File: src/rtl/alu_if.sv
// ALU operand/result bundle.
// Master drives operands, slave returns results.
interface alu_if #(
  parameter int DATA_WIDTH = 8,
  parameter int ADDR_WIDTH = 5
);
  localparam int OW = DATA_WIDTH - ADDR_WIDTH;

  logic [OW-1:0]         opcode;
  logic [DATA_WIDTH-1:0] in_a;
  logic [DATA_WIDTH-1:0] in_b;
  logic [DATA_WIDTH-1:0] result;
  logic                  is_zero;

  modport master (
    output opcode,
    output in_a,
    output in_b,
    input  result,
    input  is_zero
  );

  modport slave (
    input  opcode,
    input  in_a,
    input  in_b,
    output result,
    output is_zero
  );
endinterface

File: src/rtl/alu.sv
// Accumulator ALU with registered result.
// is_zero tracks in_a, not result.
module alu #(
  parameter int DATA_WIDTH = 8,
  parameter int ADDR_WIDTH = 5
) (
  input  logic  clk,
  input  logic  rst,
  alu_if.slave  bus
);
  localparam int OW = DATA_WIDTH - ADDR_WIDTH;

  localparam logic [OW-1:0] OP_ADD = OW'(2);
  localparam logic [OW-1:0] OP_AND = OW'(3);
  localparam logic [OW-1:0] OP_XOR = OW'(4);
  localparam logic [OW-1:0] OP_LDA = OW'(5);

  logic [DATA_WIDTH-1:0] res_d;

  // HLT, SKZ, STO, JMP and unknown codes pass in_a
  always_comb begin
    res_d = bus.in_a;
    case (bus.opcode)
      OP_ADD:  res_d = bus.in_a + bus.in_b;
      OP_AND:  res_d = bus.in_a & bus.in_b;
      OP_XOR:  res_d = bus.in_a ^ bus.in_b;
      OP_LDA:  res_d = bus.in_b;
      default: res_d = bus.in_a;
    endcase
  end

  always_ff @(posedge clk) begin
    if (rst) begin
      bus.result  <= '0;
      bus.is_zero <= 1'b0;
    end else begin
      bus.result  <= res_d;
      bus.is_zero <= (bus.in_a == '0);
    end
  end
endmodule

File: src/flat_wrapper.sv
// flat-port wrapper written by rule: the top's interface ports become plain ports
module alu_flat 
#(
  parameter int DATA_WIDTH = 8,
  parameter int ADDR_WIDTH = 5
)
  (clk, rst, bus_opcode, bus_in_a, bus_in_b, bus_result, bus_is_zero);
  alu_if #(.DATA_WIDTH(DATA_WIDTH), .ADDR_WIDTH(ADDR_WIDTH)) bus_i ();
  input  logic clk;
  input  logic rst;
  input wire logic [$bits(bus_i.opcode)-1:0] bus_opcode;
  input wire logic [$bits(bus_i.in_a)-1:0] bus_in_a;
  input wire logic [$bits(bus_i.in_b)-1:0] bus_in_b;
  output wire logic [$bits(bus_i.result)-1:0] bus_result;
  output wire logic [$bits(bus_i.is_zero)-1:0] bus_is_zero;
  assign bus_i.opcode = bus_opcode;
  assign bus_i.in_a = bus_in_a;
  assign bus_i.in_b = bus_in_b;
  assign bus_result = bus_i.result;
  assign bus_is_zero = bus_i.is_zero;
  alu #(.DATA_WIDTH(DATA_WIDTH), .ADDR_WIDTH(ADDR_WIDTH)) u_core (.clk(clk), .rst(rst), .bus(bus_i));
endmodule
File: config.mk
export PLATFORM = ihp-sg13g2
export DESIGN_NAME = alu_flat
export DESIGN_NICKNAME = d
export VERILOG_FILES = /design/src/rtl/alu_if.sv /design/src/rtl/alu.sv /design/src/flat_wrapper.sv
export SDC_FILE = /design/constraint.sdc
export NUM_CORES = 1
export LEC_CHECK = 0
export BUFFER_PORTS_ARGS = -buffer_cell sg13g2_buf_2
export CORE_AREA = 18 18 81 84
export CTS_CLUSTER_DIAMETER = 200
export CTS_CLUSTER_SIZE = 7
export DETAILED_ROUTE_END_ITERATION = 8
export DIE_AREA = 0 0 99 102
export GPL_ROUTABILITY_DRIVEN = 0
export HOLD_SLACK_MARGIN = 0.1
export PLACE_DENSITY = 0.77
export SLEW_MARGIN = 10
export SYNTH_ARGS = -nofsm -noshare
export SYNTH_HDL_FRONTEND = slang
export SYNTH_SLANG_ARGS = --single-unit
File: constraint.sdc
create_clock -name clk -period 1.5 [get_ports clk]
set_input_delay 0.225 -clock clk [delete_from_list [all_inputs] [get_ports clk]]
set_output_delay 0.225 -clock clk [all_outputs]
set_load 0.03 [all_outputs]
==> results of run 1 <==
[Yosys cell counts, types with 5 or more instances]
cell	number	share of area [%]
o21ai_1	22	11
nand2_1	19	7.4
nor2_1	15	5.8
a22oi_1	10	5.8
dfrbpq_1	9	24
nor3_1	9	4.4
a21oi_1	8	3.9
inv_1	8	2.3
nand2b_1	7	3.4
a221oi_1	6	4.7
a21o_1	5	3.4
buf_2	5	2.4
or2_1	5	2.4
[per-layer routing]
| layer | wire length [µm] | vias to the layer above | share of wire, % | track usage, % |
|---|---|---|---|---|
| Metal5 | 0 | - | 0 | 0 |
| Metal4 | 290 | 0 | 6.6 | 0 |
| Metal3 | 1660 | 64 | 38 | 8.25 |
| Metal2 | 2420 | 553 | 55 | 17.5 |
| Metal1 | - | 656 | - | - |
[layout make-up]
| cell class | instances | area (µm²) | area share (%) |
|---|---|---|---|
| clock inverter | 1 | 5.44 | 0.244 |
| clock buffer | 3 | 27.2 | 1.22 |
| sequential | 9 | 441 | 19.7 |
| multi-input combinational | 134 | 1300 | 58.2 |
| tie | 9 | 65.3 | 2.92 |
| timing repair buffer | 41 | 352 | 15.8 |
| inverter | 8 | 43.5 | 1.95 |
[layout by cell type (no fill, tap or decap), drive strengths merged, types with 7 or more instances in the layout]
cell	instances
nand2	19
nor2	15
o21ai	22
dfrbpq	9
nor3	9
a22oi	10
buf	44
nand2b	7
a21oi	8
tiehi	9
inv	9
[where the power goes]
group	switching, mW	internal (mW)
clock	0.0522	0.0417
sequential	0.00252	0.344
combinational	0.122	0.0810
[critical path, delay by kind of cell]
kind	cells	cell delay [ps]
buf+inv	1	90
xor+xnor	1	90
compound gates	5	740
simple gates	1	130
[sequential cells by signal, summed over array words and instances (netlist names)]
name and cells:
u_core.bus.is_zero 1, u_core.bus.result 8
[through the flow]
| step | hold WS, ps | total power, mW |
|---|---|---|
| after CTS | 257 | 0.645 |
| after floorplan | 285 | 0.481 |
| after detailed placement | 431 | 0.552 |
| after global routing | 266 | 0.683 |
| after global placement | 424 | 0.544 |
| final | 264 | 0.643 |
[kinds of logic (layout without fill, tap and decap cells)]
| kind of cell | after synthesis | count (layout) | share of synthesized area (%) |
|---|---|---|---|
| simple gates | 76 | 76 | 35.5 |
| compound gates | 52 | 52 | 29.3 |
| buf+inv | 17 | 53 | 6.32 |
| flops | 9 | 9 | 23.6 |
| xor+xnor | 5 | 5 | 3.89 |
| other cells | 1 | 9 | 0.389 |
| mux | 1 | 1 | 0.973 |
[worst min path at each step]
stage | startpoint | end | slack, ps | cells after the start
2_1_floorplan | bus_in_a[5] | u_core.bus.is_zero | 280 | 1
3_3_place_gp | bus_in_a[5] | u_core.bus.is_zero | 420 | 2
6_report | bus_in_a[5] | u_core.bus.is_zero | 260 | 2
3_5_place_dp | bus_in_a[5] | u_core.bus.is_zero | 430 | 2
4_1_cts | bus_in_a[5] | u_core.bus.is_zero | 260 | 2
5_1_grt | bus_in_a[5] | u_core.bus.is_zero | 270 | 2
==> metrics, run 1 <==
slowest stage delay, CP 220 ps; CTS H-tree depth 1; Die Y 102 µm; register area share after synthesis 23.6%; VDD IR-drop max 1870 µV; # IOs 30; CP dominant cell by count o21ai_1; outcome finished clean; WP data arrival 1280 ps; drt pass-1 iters 4; # clock sinks 9; area delta synth->final 19.7%; die area 10100 µm²; number of DRC markers in iteration 0 130; Cell Chain, Critical Path buf_2 -> a21o_1 -> a21o_2 -> a221oi_1 -> nor2_1 -> o21ai_1 -> xnor2_1 -> o21ai_1; Slew @ Worst Pin about 240 ps; Fmax 806 MHz; total number of yosys warnings 1; post-route antenna net violation count 0; Post-CTS Resized 0; Top FF cell, synth dfrbpq_1; Max Slew Vio Count 0; max-fanout violation count 0; Max Cap Violations 0; WL/cell 21.3 µm; critical-path maximum fanout 7; clk slew on worst S/H paths about 50 ps; Syn Std Cell Area 1870 µm²; Min-Delay Path Class in2reg; post-route non-filler standard cell count 205; CP required 1540 ps; Setup crit start kind input pin; postcts setup bufs 0; kind of critical path in2reg; largest net degree at the start of global routing 9; # fillers roughly 260; syn avg cell area ~12 µm²; vias in the first global route 1208; Final Net Count about 230; post-route cell area 2230 µm²; DP Area 2200 µm²; worst slack at placement 107 ps; Inst Count DP 201; final core utilization 55.7%; Residual DRC 0; Die W 99 µm; # rows 17; CP startpoint bus_in_a[0]; Starting Density 46.5%; Inserted Diodes 0; Buffers on Ports 29; Final WS setup 259 ps; CP endpoint u_core.bus.result[5]; initial antenna violation count 0; Yosys cell types 28; Overflow after GRT 0; P per Cell Area 288 nW/µm²; post-cts hold buffer count 0; DP HPWL approximately 3.6 mm; cts bufs inserted 3; CTS tree built; Slew Limit Headroom 90.3%; GRT Total Usage 6.21%; CP Capture Type register; share of cells above drive strength 1 17.6%; Fin. Hold Viols 0; RSZ-0062 raised after global routing false; total core area between 4000 and 5000 µm²; #FFs+latches synth 9; final setup vio count 0; setup_tns 0 ps; clock period minus worst slack 1240 ps; Post-Route WL 4.37 mm; fin crit share 82.7%; Via-to-Cell Ratio 6.21; Root Driver buf_2; Syn Inst Count 161; vias post-DR 1273; n_taps 0; CTS max path bufs 2; first-pass GRT wire length 7.21 mm; leakage roughly 120 nW; crit path max-delay cell type a221oi_1
No activity file was read; power rests on OpenSTA's default activity.
==> run 2, diff against run 1 <==
- ABC_AREA: not set -> 1
- PLACE_DENSITY: 0.77 -> 0.65
- clock period: 1.5 -> 1 ns (I/O delays scaled with it)
==> run 2 against run 1 <==
Wire length shrank 12%. Highest routed layer unchanged. First-iteration DRC count decreased by 15%. Sequential cell count is the same. The run now ends with negative setup slack unresolved.
==> metrics, run 2 <==
outcome finished with violations; failing checks negative setup slack; Top FF cell, synth dfrbpq_1; Post-Route WL 3.83 mm; drt pass-1 iters 4; CTS tree built; Final WS setup -41.8 ps; critical-path maximum fanout 3; Buffers on Ports 29; Metal4 usage 0%; Residual DRC 0; Die W around 99 µm; initial antenna violation count 0; share of cells above drive strength 1 between 20% and 30%; internal power about 0.73 mW; max-fanout violation count 0; RSZ-0062 raised after global routing true; vias in the first global route between 1000 and 1500; kind of critical path in2reg; WP data arrival 1080 ps; clock period minus worst slack 1040 ps; Setup crit start kind input pin; # IOs 30; GRT Total Usage 5.74%; power share of the clock group 14.1%; Commonest cells post-synth a21oi_1, nand2_1, inv_1, nand2_2, dfrbpq_1; first-pass GRT wire length 6.41 mm; Biggest register u_core.bus.result; CP dominant cell by count nand2_2; # rows 17; Metal2 WL 2.19 mm; Synth area leader dfrbpq_1; #FFs+latches synth 9; top cell type's share of synthesized area between 30% and 40%; Max Cap Violations 0; syn avg cell area 12.6 µm²; total number of yosys warnings 1; Min-Delay Path Class in2reg; Cell Chain, Critical Path buf_2 -> nor2_2 -> o21ai_1 -> nand2_2 -> nand2_2 -> nand2_2 -> nand2_2 -> nand2_2 -> nand2_2 -> nand2_2 -> nand2_2 -> nand2_2 -> nand2_1 -> nand2_1 -> nand3_1 -> a21oi_1; DP HPWL roughly 2.8 mm; WL/cell 18.6 µm; Combinational Power Share 32.6%; Syn Std Cell Area 1360 µm²; Max Slew Vio Count 0; register area share after synthesis 32.4%; n_taps 0; gr busiest metal Metal2; Starting Density between 30 and 40%; Inserted Diodes 0; final setup vio count 3; Metal4 Wirelength 221 µm; max reg flops 8; cts bufs inserted 3; Switching Fraction 25.1%; Slew @ Worst Pin 216 ps; Slew Limit Headroom 91.4%; sequential share of power 53.3%; fin crit share 104%; most frequent cells in the layout buf_1, buf_2, nand2_1, a21oi_1, nand2_2; Fmax 960 MHz; number of DRC markers in iteration 0 110; crit path max-delay cell type o21ai_1; Inst Count DP 174; most common cell after layout, fill and taps aside buf_1; final core utilization between 50% and 60%; Die Y 102 µm; vias post-DR 1075; grt Metal3 use 7.13%; die area 10100 µm²; Via-to-Cell Ratio 5.22; slowest stage delay, CP 100 ps; Metal3 WL post-DR 1.41 mm; CTS H-tree depth 1; Yosys cell types 19; Synth area leaders dfrbpq_1, a21oi_1, nand2_2; Fin. Hold Viols 0; post-route antenna net violation count 0; GR Layer Usage Metal2 16.8%; CP required 1040 ps; post-route non-filler standard cell count 206; Total Power around 1 mW; Root Driver buf_2; area delta synth->final 65.2%; largest net degree at the start of global routing 9; # clock sinks 9; clk slew on worst S/H paths 50 ps; total core area 4010 µm²; Syn Inst Count 108; Overflow after GRT 0; CTS max path bufs 2; Final Net Count 228; most instantiated library cell after synthesis a21oi_1; worst slack at placement -205 ps; leakage roughly 120 nW; Top Registers u_core.bus.result: 8 flops, u_core.bus.is_zero: 1 flops; CP Capture Type register; VDD IR-drop max approximately 3800 µV; switching power 0.244 mW; P per Cell Area 433 nW/µm²
==> run 2: final timing paths <==
check	start	endpoint	slack, ps	cells after the start
setup / recovery	bus_in_a[1]	u_core.bus.result[7]	-40	16
hold / removal	bus_in_a[7]	u_core.bus.is_zero	140	2
==> run 2: cell families (layout without fill, tap and decap cells) <==
kind of cell    count (synthesis)  in the layout  share of synthesized area, %
buf+inv                        11            101                          4.54
simple gates                   49             49                          32.2
xor+xnor                        6              6                          6.41
flops                           9              9                          32.4
compound gates                 32             32                          23.9
other cells                     1              9                         0.534
==> run 2: worst max-delay path: cells and delay by family <==
family | cells | cell delay (ps)
buf+inv | 1 | 70
compound gates | 2 | 170
simple gates | 13 | 680
==> run 2: power by group through the flow <==
stage	registers [mW]	clock network, mW	logic, mW
after CTS	0.518	0.143	0.304
after global placement	0.525	0	0.246
final	0.518	0.137	0.317
after global routing	0.519	0.161	0.351
after detailed placement	0.525	0	0.252
after floorplan	0.550	0	0.111
==> run 2: repair_timing <==
item	in CTS	in global routing
pin swaps	3	8
hold buffers	0	1
setup buffers	34	3
setup endpoints to repair	2	8
resized for setup	3	9
hold endpoints to repair	0	1
==> run 2: cell type report <==
type                       instances  area (µm²)
clock inverter                     1        5.44
inverter                          10        56.2
fill                             230        1770
multi-input combinational         87         869
timing repair buffer              87         780
sequential                         9         441
tie                                9        65.3
clock buffer                       3        27.2
==> run 2: routing by layer <==
layer   vias to the layer above  part of all wire (%)
Metal2                      468                    57
Metal5                        -                     0
Metal4                        0                   5.8
Metal3                       43                    37
Metal1                      564                     -
==> run 2: stage by stage <==
step | area, µm² | setup TNS (ps) | hold slack, ps
final | 2240 | -81.3 | 145
after global placement | 1900 | -430 | 283
after CTS | 2230 | -11.2 | 110
after floorplan | 1420 | -100 | 210
after detailed placement | 1900 | -597 | 284
after global routing | 2240 | -424 | 135
==> run 3, diff against run 2 <==
- GPL_ROUTABILITY_DRIVEN: 0 -> 1
- PLACE_DENSITY: 0.65 -> not set
- PLACE_DENSITY_LB_ADDON: not set -> 0.15
==> run 3 against run 2 <==
The run still ends with negative setup slack unresolved. First-iteration DRC count is 54% lower. Global-route usage shrank 0.58 points. Sequential power barely moved. Die area stayed put. Critical path depth decreased by 1. Clock power increased by 7%. Maximum frequency increased by 3.0%. Final cell count decreased by 6.8%. Utilization shrank 2.6 points. Critical path type unchanged.
==> metrics, run 3 (same netlist as run 2, synthesis figures left out) <==
Slew @ Worst Pin 159 ps; DP Area 1900 µm²; final setup vio count 1; drt pass-1 iters 4; die area 10100 µm²; share of cells above drive strength 1 27.1%; clock period minus worst slack 1010 ps; worst slack at placement -195 ps; WL/cell 18.1 µm; # fillers 258; GRT Total Usage roughly 5.2%; Max Cap Violations 0; Biggest register u_core.bus.result; area delta synth->final 57.4%; Die W 99 µm; Top Registers u_core.bus.result: 8 flops, u_core.bus.is_zero: 1 flops; cts bufs inserted 3; Hold Path Cell Cnt 2; P per Cell Area ~450 nW/µm²; VDD IR-drop max 1310 µV; Starting Density around a third; Routability Congestion about 0.5; clk slew on worst S/H paths 60 ps; Fin. Hold Viols 0; CTS max path bufs 2; vias in the first global route 986; hold path endpoint u_core.bus.result[7]; most frequent cells in the layout buf_1, buf_2, a21oi_1, nand2_1, nand2_2; outcome finished with violations; Min-Delay Path Class in2reg; area occupied by multi-input gates 858 µm²; Via-to-Cell Ratio between 4 and 5; Root Driver buf_2; Slew Limit Headroom 93.7%; Fmax approximately 990 MHz; max reg flops 8; leakage ~130 nW; n_taps 0; Buffers on Ports 29; Hold Path Origin rst; total core area 4010 µm²; initial antenna violation count 0; Total Power 0.953 mW; WP data arrival between 1000 and 1500 ps; fin crit share 101%; CP required roughly 1100 ps; Max Slew Vio Count 0; largest net degree at the start of global routing 9; failing checks negative setup slack; Setup crit start kind input pin; vias post-DR between 900 and 1000; Overflow after GRT 0; sequential cell area 441 µm²; Final WS setup -11.3 ps; DP HPWL between 2 and 3 mm; # rows 17; critical-path maximum fanout 3; kind of critical path in2reg; max-fanout violation count 0; Die Y 102 µm; CP Capture Type register; RSZ-0062 raised after global routing true; number of DRC markers in iteration 0 51; # IOs 30; most common cell after layout, fill and taps aside buf_1; CTS tree built; Final Net Count 214; Residual DRC 0; first-pass GRT wire length 5.77 mm; Inserted Diodes 0; # clock sinks 9; post-route cell area 2140 µm²; CTS H-tree depth 1; post-route antenna net violation count 0; Post-Route WL 3.47 mm
run 3: changes by cell type in the layout (fill, tap and decap cells not counted):
cell and change:
buf_1 -13, buf_8 +4, a21oi_1 +2, a21oi_2 -2
buf_2 -2, buf_16 -1, buf_4 -1, dlygate4sd3_1 -1
run 3: how the worst max path moves through the flow:
stage                           start              endpoint  slack (ps)  depth (start not counted)
after floorplan           bus_in_a[0]  u_core.bus.result[6]         -50                         14
after global placement    bus_in_a[0]  u_core.bus.result[6]        -160                         15
after detailed placement  bus_in_a[0]  u_core.bus.result[7]        -190                         16
after CTS                 bus_in_b[0]  u_core.bus.result[7]           1                         15
after global routing      bus_in_a[0]  u_core.bus.result[7]         -80                         15
final                     bus_in_a[0]  u_core.bus.result[7]         -10                         15
run 3: metrics by stage:
step                      util [%]  TNS, ps  hold WS, ps  cells
after floorplan                  -     -100          210    116
after global placement        47.3     -423          294    172
after detailed placement      47.3     -550          295    172
after CTS                     52.1        0          111    194
after global routing          53.3     -156          109    192
final                         53.3    -11.3          116    192
run 3: cell type report:
class | count | area share, %
clock inverter | 1 | 0.254
tie | 9 | 3.05
clock buffer | 3 | 1.27
inverter | 10 | 2.63
multi-input combinational | 87 | 40.1
timing repair buffer | 73 | 32.1
sequential | 9 | 20.6
run 3: timing repair:
item                                   CTS  global route
gates resized for setup                  2             7
gates cloned                             0             0
hold buffers                             0             0
pin swaps                                2             7
setup endpoints to repair                2             7
endpoints found under the hold margin    0             0
setup buffers                           18             4
run 3: critical path: stages:
cell	delay (ps)
buf_16	50
nand2_2	50
o21ai_1	140
nand2_2	80
nand2_2	50
nand2_2	50
nand2_2	40
nand2_2	50
nand2_2	40
nand2_2	50
nand2_2	50
nand2_2	60
nand3_1	50
nand3_1	80
a21oi_1	70
run 3: where the power goes:
| group | total, mW | internal [mW] | switching [mW] |
|---|---|---|---|
| combinational | 0.289 | 0.137 | 0.152 |
| clock | 0.147 | 0.0627 | 0.0840 |
| sequential | 0.517 | 0.514 | 0.00298 |
| total | 0.953 | 0.714 | 0.239 |
run 3: metal layers:
metal / wire, µm / part of all wire, % / vias up / global-route usage, %
Metal5: 0 / 0 / - / 0
Metal3: 1410 / 41 / 19 / 7.69
Metal1: - / - / 534 / -
Metal2: 1970 / 57 / 395 / 13.5
Metal4: 89 / 2.6 / 0 / 0
